$ cat src/rtl/cdb_arbiter.sv
// -----------------------------------------------------------------------------
// cdb_arbiter
//
// Round-robin arbiter for the single common data bus (CDB). Four execution
// queues (0 = int, 1 = mult, 2 = div, 3 = ldst) each present one completed
// result. At most one of them is granted per cycle. The granted payload is
// broadcast from registered CDB outputs on the following cycle.
//
// Ports
//   clk               rising-edge clock
//   rst               asynchronous active-low reset
//   flush             mispredict squash; blocks grant and broadcast this cycle
//   req_valid[i]      requester i holds a result
//   req_data          requester i result at [i*DATA_W +: DATA_W]
//   req_tag           requester i destination tag at [i*TAG_W +: TAG_W]
//   req_branch[i]     result is a branch
//   req_branch_taken  branch resolved taken
//   req_grant         one-hot (or zero); requester consumed at this edge
//   cdb_data/tag      registered broadcast payload
//   cdb_valid         registered broadcast valid
//   cdb_branch        registered broadcast branch flag
//   cdb_branch_taken  registered broadcast taken flag
// -----------------------------------------------------------------------------
module cdb_arbiter #(
  parameter int DATA_W = 32,
  parameter int TAG_W  = 6,
  parameter int NREQ   = 4
) (
  input  logic                 clk,
  input  logic                 rst,
  input  logic                 flush,
  input  logic [NREQ-1:0]      req_valid,
  input  logic [NREQ*DATA_W-1:0] req_data,
  input  logic [NREQ*TAG_W-1:0]  req_tag,
  input  logic [NREQ-1:0]      req_branch,
  input  logic [NREQ-1:0]      req_branch_taken,
  output logic [NREQ-1:0]      req_grant,
  output logic [DATA_W-1:0]    cdb_data,
  output logic [TAG_W-1:0]     cdb_tag,
  output logic                 cdb_valid,
  output logic                 cdb_branch,
  output logic                 cdb_branch_taken
);

  // The pointer is exactly two bits wide so the mod-4 wrap is the natural
  // overflow of the addition; the arbiter only supports four requesters.
  logic [1:0]        ptr_q, ptr_d;
  logic [DATA_W-1:0] cdb_data_q, cdb_data_d;
  logic [TAG_W-1:0]  cdb_tag_q, cdb_tag_d;
  logic              cdb_valid_q, cdb_valid_d;
  logic              cdb_branch_q, cdb_branch_d;
  logic              cdb_branch_taken_q, cdb_branch_taken_d;

  logic [1:0] scan_idx;
  logic [1:0] win_idx;
  logic       win_found;
  logic       grant_vld;

  // Round-robin scan starting at the pointer; the first valid index wins.
  always_comb begin
    // NOTE: every variable gets a default before any conditional write so
    // that no path leaves it unassigned and no latch is inferred.
    scan_idx  = ptr_q;
    win_idx   = ptr_q;
    win_found = 1'b0;
    for (int k = 0; k < NREQ; k++) begin
      scan_idx = ptr_q + 2'(k);
      if (!win_found && req_valid[scan_idx]) begin
        win_found = 1'b1;
        win_idx   = scan_idx;
      end
    end
  end

  // Flush beats any request; rst is included so the grant drops
  // asynchronously while the block is held in reset.
  assign grant_vld = win_found && !flush && rst;

  always_comb begin
    req_grant = '0;
    if (grant_vld) begin
      req_grant[win_idx] = 1'b1;
    end
  end

  // Next-state: load the winner's payload, or hold the payload and drop
  // valid. Consumers ignore stale payload while cdb_valid is low.
  always_comb begin
    ptr_d              = ptr_q;
    cdb_data_d         = cdb_data_q;
    cdb_tag_d          = cdb_tag_q;
    cdb_branch_d       = cdb_branch_q;
    cdb_branch_taken_d = cdb_branch_taken_q;
    cdb_valid_d        = 1'b0;
    if (grant_vld) begin
      ptr_d              = win_idx + 2'd1;
      cdb_data_d         = req_data[DATA_W*int'(win_idx) +: DATA_W];
      cdb_tag_d          = req_tag[TAG_W*int'(win_idx) +: TAG_W];
      cdb_branch_d       = req_branch[win_idx];
      cdb_branch_taken_d = req_branch_taken[win_idx];
      cdb_valid_d        = 1'b1;
    end
  end

  // NOTE: sequential state uses non-blocking assignments so every flop
  // samples its _d value from before the edge, independent of block order.
  always_ff @(posedge clk or negedge rst) begin
    if (!rst) begin
      ptr_q              <= '0;
      cdb_data_q         <= '0;
      cdb_tag_q          <= '0;
      cdb_valid_q        <= 1'b0;
      cdb_branch_q       <= 1'b0;
      cdb_branch_taken_q <= 1'b0;
    end else begin
      ptr_q              <= ptr_d;
      cdb_data_q         <= cdb_data_d;
      cdb_tag_q          <= cdb_tag_d;
      cdb_valid_q        <= cdb_valid_d;
      cdb_branch_q       <= cdb_branch_d;
      cdb_branch_taken_q <= cdb_branch_taken_d;
    end
  end

  assign cdb_data         = cdb_data_q;
  assign cdb_tag          = cdb_tag_q;
  assign cdb_valid        = cdb_valid_q;
  assign cdb_branch       = cdb_branch_q;
  assign cdb_branch_taken = cdb_branch_taken_q;

endmodule

$ cat config.mk
export PLATFORM = asap7
export DESIGN_NAME = cdb_arbiter
export DESIGN_NICKNAME = d
export VERILOG_FILES = /design/src/rtl/cdb_arbiter.sv
export SDC_FILE = /design/constraint.sdc
export NUM_CORES = 1
export LEC_CHECK = 0
export BUFFER_PORTS_ARGS = -buffer_cell BUFx4_ASAP7_75t_R
export CORE_MARGIN = 1
export CORE_UTILIZATION = 35
export CORNER = BC
export CTS_BUF_LIST = BUFx4_ASAP7_75t_R
export CTS_CLUSTER_SIZE = 14
export DETAILED_ROUTE_END_ITERATION = 16
export MAX_ROUTING_LAYER = M5
export PLACE_DENSITY = 0.67
export SLEW_MARGIN = 5
export SYNTH_ARGS = -nofsm -noshare
export SYNTH_HDL_FRONTEND = slang
export SYNTH_SLANG_ARGS = --single-unit
$ cat constraint.sdc
# times in ps, capacitances in fF
create_clock -name clk -period 210 [get_ports clk]
set_input_delay 42 -clock clk [delete_from_list [all_inputs] [get_ports clk]]
set_output_delay 42 -clock clk [all_outputs]
set_load 3 [all_outputs]
==> results of run 1 <==
-- worst min path at each step --
stage                   endpoint  slack [ps]  cells after the start
floorplan             cdb_branch          25                      0
global route         cdb_data[9]          32                      2
finish               cdb_data[9]          29                      2
detailed placement  cdb_data[22]          54                      2
global placement      cdb_tag[4]          54                      2
CTS                  cdb_data[9]          32                      2
-- through the flow --
step           cell area (µm²)  setup WS, ps  hold slack (ps)
2_1_floorplan             51.8         -1.42             25.1
3_3_place_gp              75.0         -17.5             54.3
3_5_place_dp              75.0         -20.5             54.2
4_1_cts                   77.4         -44.0             31.6
5_1_grt                   77.6         -50.2             31.7
6_report                  77.6         -43.7             28.9
-- layer usage --
| metal | GRT usage (%) | wire (µm) | vias up |
|---|---|---|---|
| M1 | - | - | 1886 |
| M2 | 23.3 | 581 | 2627 |
| M3 | 19.2 | 742 | 458 |
| M4 | 3.06 | 194 | 142 |
| M5 | 5.29 | 153 | 0 |
| M6 | - | 0 | 0 |
| M7 | - | 0 | - |
-- sequential cells by signal (all words and copies together) (netlist names) --
register / flops
cdb_branch: 1
cdb_branch_taken: 1
cdb_data: 32
cdb_tag: 6
cdb_valid: 1
ptr_q: 2
-- layout by cell type (no fill, tap or decap), types with 3 or more instances in the layout --
cell type and count:
OA21x2 81, BUFx3 18, BUFx4f 3, OA211x2 41, INVx1 44, AO221x1 80
TIEHIx1 43, BUFx4 213, NOR2x1 4, BUFx6f 17, DFFASRHQNx1 43, AND2x2 3
AO21x1 3, BUFx12f 4
-- where the power goes --
part	leakage, nW	total, mW	switching (mW)	internal [mW]
sequential	5.25	0.571	0.0460	0.525
clock	0.506	0.173	0.102	0.0711
combinational	37.8	1.44	0.673	0.767
-- area by class of cell --
| cell class | instances | area share (%) |
|---|---|---|
| clock inverters | 1 | 0.0939 |
| repair buffers | 249 | 34.2 |
| multi-input cells | 229 | 35.6 |
| tie cells | 43 | 2.42 |
| flip-flops and latches | 43 | 21.0 |
| clock buffers | 6 | 0.789 |
| well taps | 86 | 3.23 |
| inverters | 46 | 2.63 |
-- cells by family after synthesis --
| family | count (synthesis) | synth area share [%] |
|---|---|---|
| compound gates | 212 | 51.9 |
| xor+xnor | 1 | 0.322 |
| buf+inv | 94 | 12.0 |
| flops | 43 | 32.7 |
| other cells | 1 | 0.0878 |
| simple gates | 16 | 2.98 |
-- critical path: cells and delay by family, from the launching register on --
kind	cells	cell delay [ps]
compound gates	1	28
buf+inv	2	27
simple gates	4	57
flops	1	54
-- what timing repair did --
action                     in CTS  in global routing
cloned                          3                  0
setup endpoints to repair      44                 45
pin swaps                       5                  1
gates resized for setup        26                  3
setup buffers                   5                  2
==> results.yml, run 1 <==
setup_path:
  crit_type: "reg -> out"
  worstReg2RegEnd: "cdb_data[28]"
  worstPathArrival_ps: 212
  reg2reg_from: "ptr_q[1]"
  start_kind: "flop"
  cpPeakStageDelay_ps: 54
  cp-endpoint: "req_grant[0]"
  critPathMostFrequentCell: "BUFx6f"
  critical_path_required_ps: 168
  crit_path_end_kind: "output port"
  cp_max_fo: 4
  r2r_setup_slack_ps: -17
  cp_slowest_cell: "DFFASRHQNx1"
  crit_path_start: "ptr_q[1]"
  rr_worst_depth: 7
  path_cells: "OR3x1, OA211x2, BUFx6f, NOR2x2, NOR2x1, AND2x2, BUFx6f"
yosys:
  synth_top_area_share_pct: 32.7
  synth.most_common_cell: "OA21x2"
  syn_inst: 367
  ys_warn_count: 1
  synth_area_um2: 49.8
  synth_area_per_cell_um2: 0.136
  synth_top_cell_by_area: "DFFASRHQNx1"
  yosysUniqueCellTypes: 25
  synth_top_cells_by_area: "DFFASRHQNx1 33%, AO221x1 23%, OA21x2 17%, OA211x2 9.6%, BUFx2 6.1%"
  ys_seq_area_share_pct: 32.7
  synth-seq-cells: 43
  synth-async-reset-ratio_pct: 100
  synth_common_cells: "81 x OA21x2, 80 x AO221x1, 45 x INVx1"
  synth_ff_type: "DFFASRHQNx1"
sta:
  relSlewSlack_pct: 61.3
  min_period_ps: 254
  hold_violations: 0
  setup_viol: 44
  tightest_slew_ps: 124
  finalClockSkew_ps: 1.73
  rsz0062_at_grt: "yes"
  slew_violations: 0
  tns_ps: -714
  fin_ws_ps: -43.7
  fmax_mhz: 3940
  finalCritPeriodShare_pct: 121
drt:
  via_per_inst: 7.27
  first_pass_iters: 5
  postRouteAntennaNets: 0
  post-route-drc-count: 0
  first_iter_violations: 127
  wl_um: 1670
  vias: 5113
  wl_per_cell_um: 2.38
placement:
  dp_hpwl_um: 1250
  gp_congestion: 0.633
  portBuffers: 211
  dp_cells: 687
floorplan:
  core_area_um2: 138
  die_w_um: 13.9
  rows: 43
  die_h_um: 13.9
  io_pins: 212
  initial_core_util_pct: 36.1
  die_area_um2: 194
layout:
  nets: 784
  fill_cells: 750
  n_antenna_cell: 0
  drive_above_1_share_pct: 63.0
  multiInputGateArea_um2: 27.6
  stdcell_count: 703
  fin_util_pct: 56.3
  seqCellArea_um2: 16.3
  syn_to_final_growth_pct: 55.7
clock_tree:
  postCtsHoldBufs: 0
  clock_path_buffers: 2
  cts-htree-levels: 2
  clk_pin_slew_worst_paths_ps: 19
  clock_latency_ps: 43
  clock_sinks: 43
  cts_buffers: 5
  cts_root_buf: "BUFx4"
  cts_tree: "done"
global_route:
  grt_pass1_wl_um: 2530
  grt_max_degree: 53
  grt_remaining_overflow: 0
  grtUsageTotal_pct: 13.5
  grt_pass1_vias: 4838
power:
  p_leak_nw: 43.6
  ir_drop_uv: 7910
  power.density_nw_per_um2: 28100
  power.total_mw: 2.18
outcome:
  outcome: "complete, but fails checks"
  violations: "setup timing"
min_path:
  min_path_type: "in -> async"
flow_run:
  drv_cap: 0
(Power assumes the default switching activity.)
==> run 2, diff against run 1 <==
Settings changed: CORE_UTILIZATION 35 to 43, PLACE_DENSITY 0.67 to 0.8.
==> run 2 against run 1 <==
The flow still finishes with violations (setup timing). Via count increased by 3.8%. Clock power decreased by 4%. Largest cell class unchanged. Highest routed layer unchanged. First-iteration DRC count increased by 33%. Clock-buffer cell count unchanged. Maximum frequency decreased by 1.9%.
==> results.yml, run 2 (synthesized netlist as in run 1, its figures left out) <==
global_route:
  grt_max_degree: 53
  grt_pass1_wl_um: 2500
  grt_remaining_overflow: 0
  grt_pass1_vias: 4957
  grtUsageTotal_pct: 15.5
sta:
  finalClockSkew_ps: 2.04
  fin_ws_ps: -48.6
  hold_violations: 0
  min_period_ps: 259
  rsz0062_at_grt: "yes"
  tightest_slew_ps: 104
  finalCritPeriodShare_pct: 123
  setup_viol: 45
  tns_ps: -758
  slew_violations: 0
  relSlewSlack_pct: 67.4
  fmax_mhz: 3870
setup_path:
  cpPeakStageDelay_ps: 55
  worstPathArrival_ps: 217
  path_cells: "OR3x1, OA211x2, BUFx3, NOR2x2, NOR2x1, AND2x2, BUFx6f"
  crit_type: "reg -> out"
  start_kind: "flop"
  cp_slowest_cell: "DFFASRHQNx1"
  crit_path_end_kind: "output port"
  critical_path_required_ps: 168
  cp_max_fo: 4
layout:
  nets: 791
  largest_register_ffs: 32
  final_cell_mix: "215 x BUFx4, 81 x OA21x2, 80 x AO221x1, 44 x INVx1"
  fin_area_um2: 78.2
  mostFrequentLayoutCell: "BUFx4"
  n_antenna_cell: 0
  syn_to_final_growth_pct: 57.0
  drive_above_1_share_pct: 63.6
clock_tree:
  postCtsHoldBufs: 0
  clock_path_buffers: 2
  cts_buffers: 5
  cts-htree-levels: 2
  cts_tree: "done"
  clock_latency_ps: 42
  cts_root_buf: "BUFx4"
  clk_pin_slew_worst_paths_ps: 18
  clock_sinks: 43
drt:
  postRouteAntennaNets: 0
  wl_um: 1670
  first_pass_iters: 4
  post-route-drc-count: 0
  wl_per_cell_um: 2.38
  vias: 5309
  via_per_inst: 7.57
  first_iter_violations: 169
power:
  swShare_pct: 37.3
  pwr-share-comb_pct: 67.1
  power.density_nw_per_um2: 28800
  p_leak_nw: 43.8
  p_int_mw: 1.41
  clkPwrFrac_pct: 7.4
  power.total_mw: 2.25
  power_frac_seq_pct: 25.5
  power_switching_mw: 0.839
  ir_drop_uv: 11000
flow_run:
  drv_cap: 0
floorplan:
  io_pins: 212
  core_area_um2: 113
  die_w_um: 12.8
  initial_core_util_pct: 44.3
  die_h_um: 12.8
  rows: 39
  die_area_um2: 163
min_path:
  min_path_type: "in -> async"
placement:
  dp_hpwl_um: 1210
  place_ws_ps: -17.4
  postPlaceCellArea_um2: 74.9
  gp_congestion: 0.580
  portBuffers: 211
outcome:
  violations: "setup timing"
  outcome: "complete, but fails checks"
[run 2: changes by cell type in the layout (fill, tap and decap cells not counted)]
cell and delta:
BUFx6f -1, NOR2x1 -1, BUFx3 +6, NOR2x2 +1, BUFx4 +2, INVx3 -1
BUFx12f +2, BUFx4f -2
[run 2: final timing paths]
path,from,to,slack (ps),depth (start not counted)
min reg2reg,cdb_data[1],cdb_data[1],54,2
max,ptr_q[1],req_grant[0],-49,7
max in group asynchronous,rst,cdb_data[27],156,2
min,rst,ptr_q[1],27,2
max reg2reg,ptr_q[1],cdb_data[3],-23,8
min in group clk,req_data[0],cdb_data[0],42,3
[run 2: per-stage QoR]
step / utilization (%) / instances / hold slack (ps)
after floorplan: - / 409 / 25.1
after global placement: 66.5 / 680 / 54.3
after detailed placement: 66.5 / 680 / 54.2
after CTS: 68.1 / 692 / 32.2
after global routing: 69.5 / 701 / 27.4
final: 69.5 / 701 / 27.3
[run 2: area by class of cell]
type | count | area [µm²]
sequential | 43 | 16.3
multi-input combinational | 229 | 27.7
clock buffer | 6 | 0.612
timing repair buffer | 256 | 27.5
inverter | 46 | 2.04
tap | 78 | 2.27
tie | 43 | 1.88
fill | 591 | 34.4
[run 2: per-layer routing]
metal  wire [µm]  share of wire [%]  GRT usage, %
M7             0                  0             -
M5           156                9.3          6.77
M4           192                 11          3.42
M6             0                  0             -
M3           780                 47          23.0
M2           540                 32          25.5
[run 2: timing repair]
action                     4_1_cts  5_1_grt
setup endpoints to repair       44       45
setup buffers                    5        5
resized for setup               19       15
gates cloned                     1        5
pin swaps                        6       18
[run 2: critical path, delay by kind of cell (launching register included)]
family	cells	cell delay, ps
simple gates	4	59
buf+inv	2	29
compound gates	1	29
flops	1	55
[run 2: power by group through the flow]
stage / Sequential (mW) / Clock [mW] / Combinational [mW]
after CTS: 0.575 / 0.165 / 1.42
after global routing: 0.581 / 0.176 / 1.57
after floorplan: 0.575 / 0 / 0.951
final: 0.574 / 0.166 / 1.51
after global placement: 0.584 / 0 / 1.36
after detailed placement: 0.586 / 0 / 1.37
==> run 3, diff against run 2 <==
Settings changed: PLACE_DENSITY 0.8 to 0.9.
==> run 3 against run 2 <==
The flow still finishes with violations (setup timing). Via count fell by 0.41%. Wire length fell by 3.2%. Critical path type unchanged. Largest cell class unchanged. Non-clock buffer count fell by 2. Final cell count fell by 0.29%. Clock skew rose by 0.16 ps. Global-route usage fell by 0.52 points. Largest power group unchanged.
==> results.yml, run 3 (synthesized netlist as in run 1, its figures left out) <==
outcome:
  outcome: "complete, but fails checks"
  violations: "setup timing"
power:
  p_leak_nw: 44.3
  clkPwrFrac_pct: 7.6
  ir_drop_uv: 13000
  power_frac_seq_pct: 26.6
  pwr-share-comb_pct: 65.9
  p_int_mw: 1.35
  power_switching_mw: 0.816
  power.total_mw: 2.17
  power.density_nw_per_um2: 27800
  swShare_pct: 37.7
sta:
  hold_violations: 0
  relSlewSlack_pct: 57.4
  finalCritPeriodShare_pct: 119
  setup_viol: 44
  tightest_slew_ps: 136
  slew_violations: 0
  rsz0062_at_grt: "yes"
  fin_ws_ps: -39.6
  fmax_mhz: 4010
  tns_ps: -610
  finalClockSkew_ps: 2.20
  min_period_ps: 250
layout:
  n_antenna_cell: 0
  nets: 789
  stdcell_count: 699
  largest_register_ffs: 32
  syn_to_final_growth_pct: 56.1
  drive_above_1_share_pct: 63.3
  final_cell_mix: "213 x BUFx4, 81 x OA21x2, 80 x AO221x1, 44 x INVx1"
  mostFrequentLayoutCell: "BUFx4"
min_path:
  min_path_type: "in -> async"
floorplan:
  initial_core_util_pct: 44.3
  core_area_um2: 113
  die_w_um: 12.8
  die_area_um2: 163
  io_pins: 212
  rows: 39
  die_h_um: 12.8
drt:
  via_per_inst: 7.56
  wl_um: 1620
  post-route-drc-count: 0
  first_pass_iters: 4
  wl_m2_um: 535
  wl_per_cell_um: 2.31
  first_iter_violations: 185
  maxUsedRoutingLayer: "M5"
  vias: 5287
  wl_m3_um: 732
  postRouteAntennaNets: 0
  m4_length_um: 212
global_route:
  grt_remaining_overflow: 0
  grt_max_degree: 62
  grt_pass1_wl_um: 2440
  grt_pass1_vias: 4937
  grtUsageTotal_pct: 15.0
clock_tree:
  clock_path_buffers: 2
  clk_pin_slew_worst_paths_ps: 18
  cts-htree-levels: 2
  clock_sinks: 43
  cts_root_buf: "BUFx4"
  cts_tree: "done"
  clock_latency_ps: 42
  cts_buffers: 5
setup_path:
  crit_type: "reg -> out"
  worstPathArrival_ps: 208
  reg2reg_from: "ptr_q[1]"
  critical_path_required_ps: 168
  start_kind: "flop"
  r2r_setup_slack_ps: -16
  crit_path_end_kind: "output port"
  worstReg2RegEnd: "cdb_data[26]"
  rr_worst_depth: 7
  cp_max_fo: 4
placement:
  dp_cells: 683
  gp_congestion: 0.591
  portBuffers: 211
  dp_hpwl_um: 1200
flow_run:
  drv_cap: 0
run 3: metrics by stage:
| stage | worst slack [ps] | utilization [%] | instance area [µm²] | hold WS, ps |
|---|---|---|---|---|
| after global routing | -45.4 | 69.1 | 77.8 | 34.4 |
| after detailed placement | -15.2 | 66.7 | 75.1 | 54.1 |
| after global placement | -13.0 | 66.7 | 75.1 | 54.2 |
| after CTS | -40.4 | 68.2 | 76.8 | 34.2 |
| final | -39.6 | 69.1 | 77.8 | 34.2 |
| after floorplan | -1.42 | - | 51.8 | 25.1 |
run 3: final cells by class:
cell class	instances	area [µm²]
fill	552	34.8
multi-input combinational	229	27.6
timing repair buffer	254	27.1
sequential	43	16.3
tap	78	2.27
inverter	46	2.04
tie	43	1.88
clock buffer	6	0.612
run 3: repair_timing:
action	in CTS	in global routing
setup endpoints to repair	39	44
setup buffers	3	3
hold buffers	0	0
gates cloned	2	3
endpoints found under the hold margin	0	0
resized for setup	17	17
pin swaps	4	4
run 3: layer usage:
metal	track usage, %	up-vias
M7	-	-
M2	25.9	2710
M4	3.06	144
M1	-	1895
M6	-	0
M5	5.79	0
M3	21.9	538
run 3: power by group through the flow:
stage	registers, mW	clock network [mW]	logic [mW]
after global routing	0.581	0.174	1.48
after detailed placement	0.586	0	1.37
after global placement	0.585	0	1.36
after floorplan	0.575	0	0.951
final	0.575	0.164	1.43
after CTS	0.576	0.165	1.41
run 3: critical path: stages (launching register included):
cell         delay [ps]
DFFASRHQNx1          54
OR3x1                24
OA211x2              28
BUFx6f               14
NOR2x2                9
NOR2x1                8
AND2x2               15
BUFx6f               13
run 3: worst max-delay path by stage:
stage | from | to | slack, ps | depth (start not counted)
after floorplan | req_valid[2] | req_grant[1] | -1 | 7
after global placement | req_valid[0] | cdb_branch_taken | -13 | 7
after detailed placement | req_valid[0] | cdb_tag[0] | -15 | 7
after CTS | ptr_q[1] | req_grant[0] | -40 | 7
after global routing | ptr_q[1] | req_grant[2] | -45 | 6
final | ptr_q[1] | req_grant[0] | -40 | 7
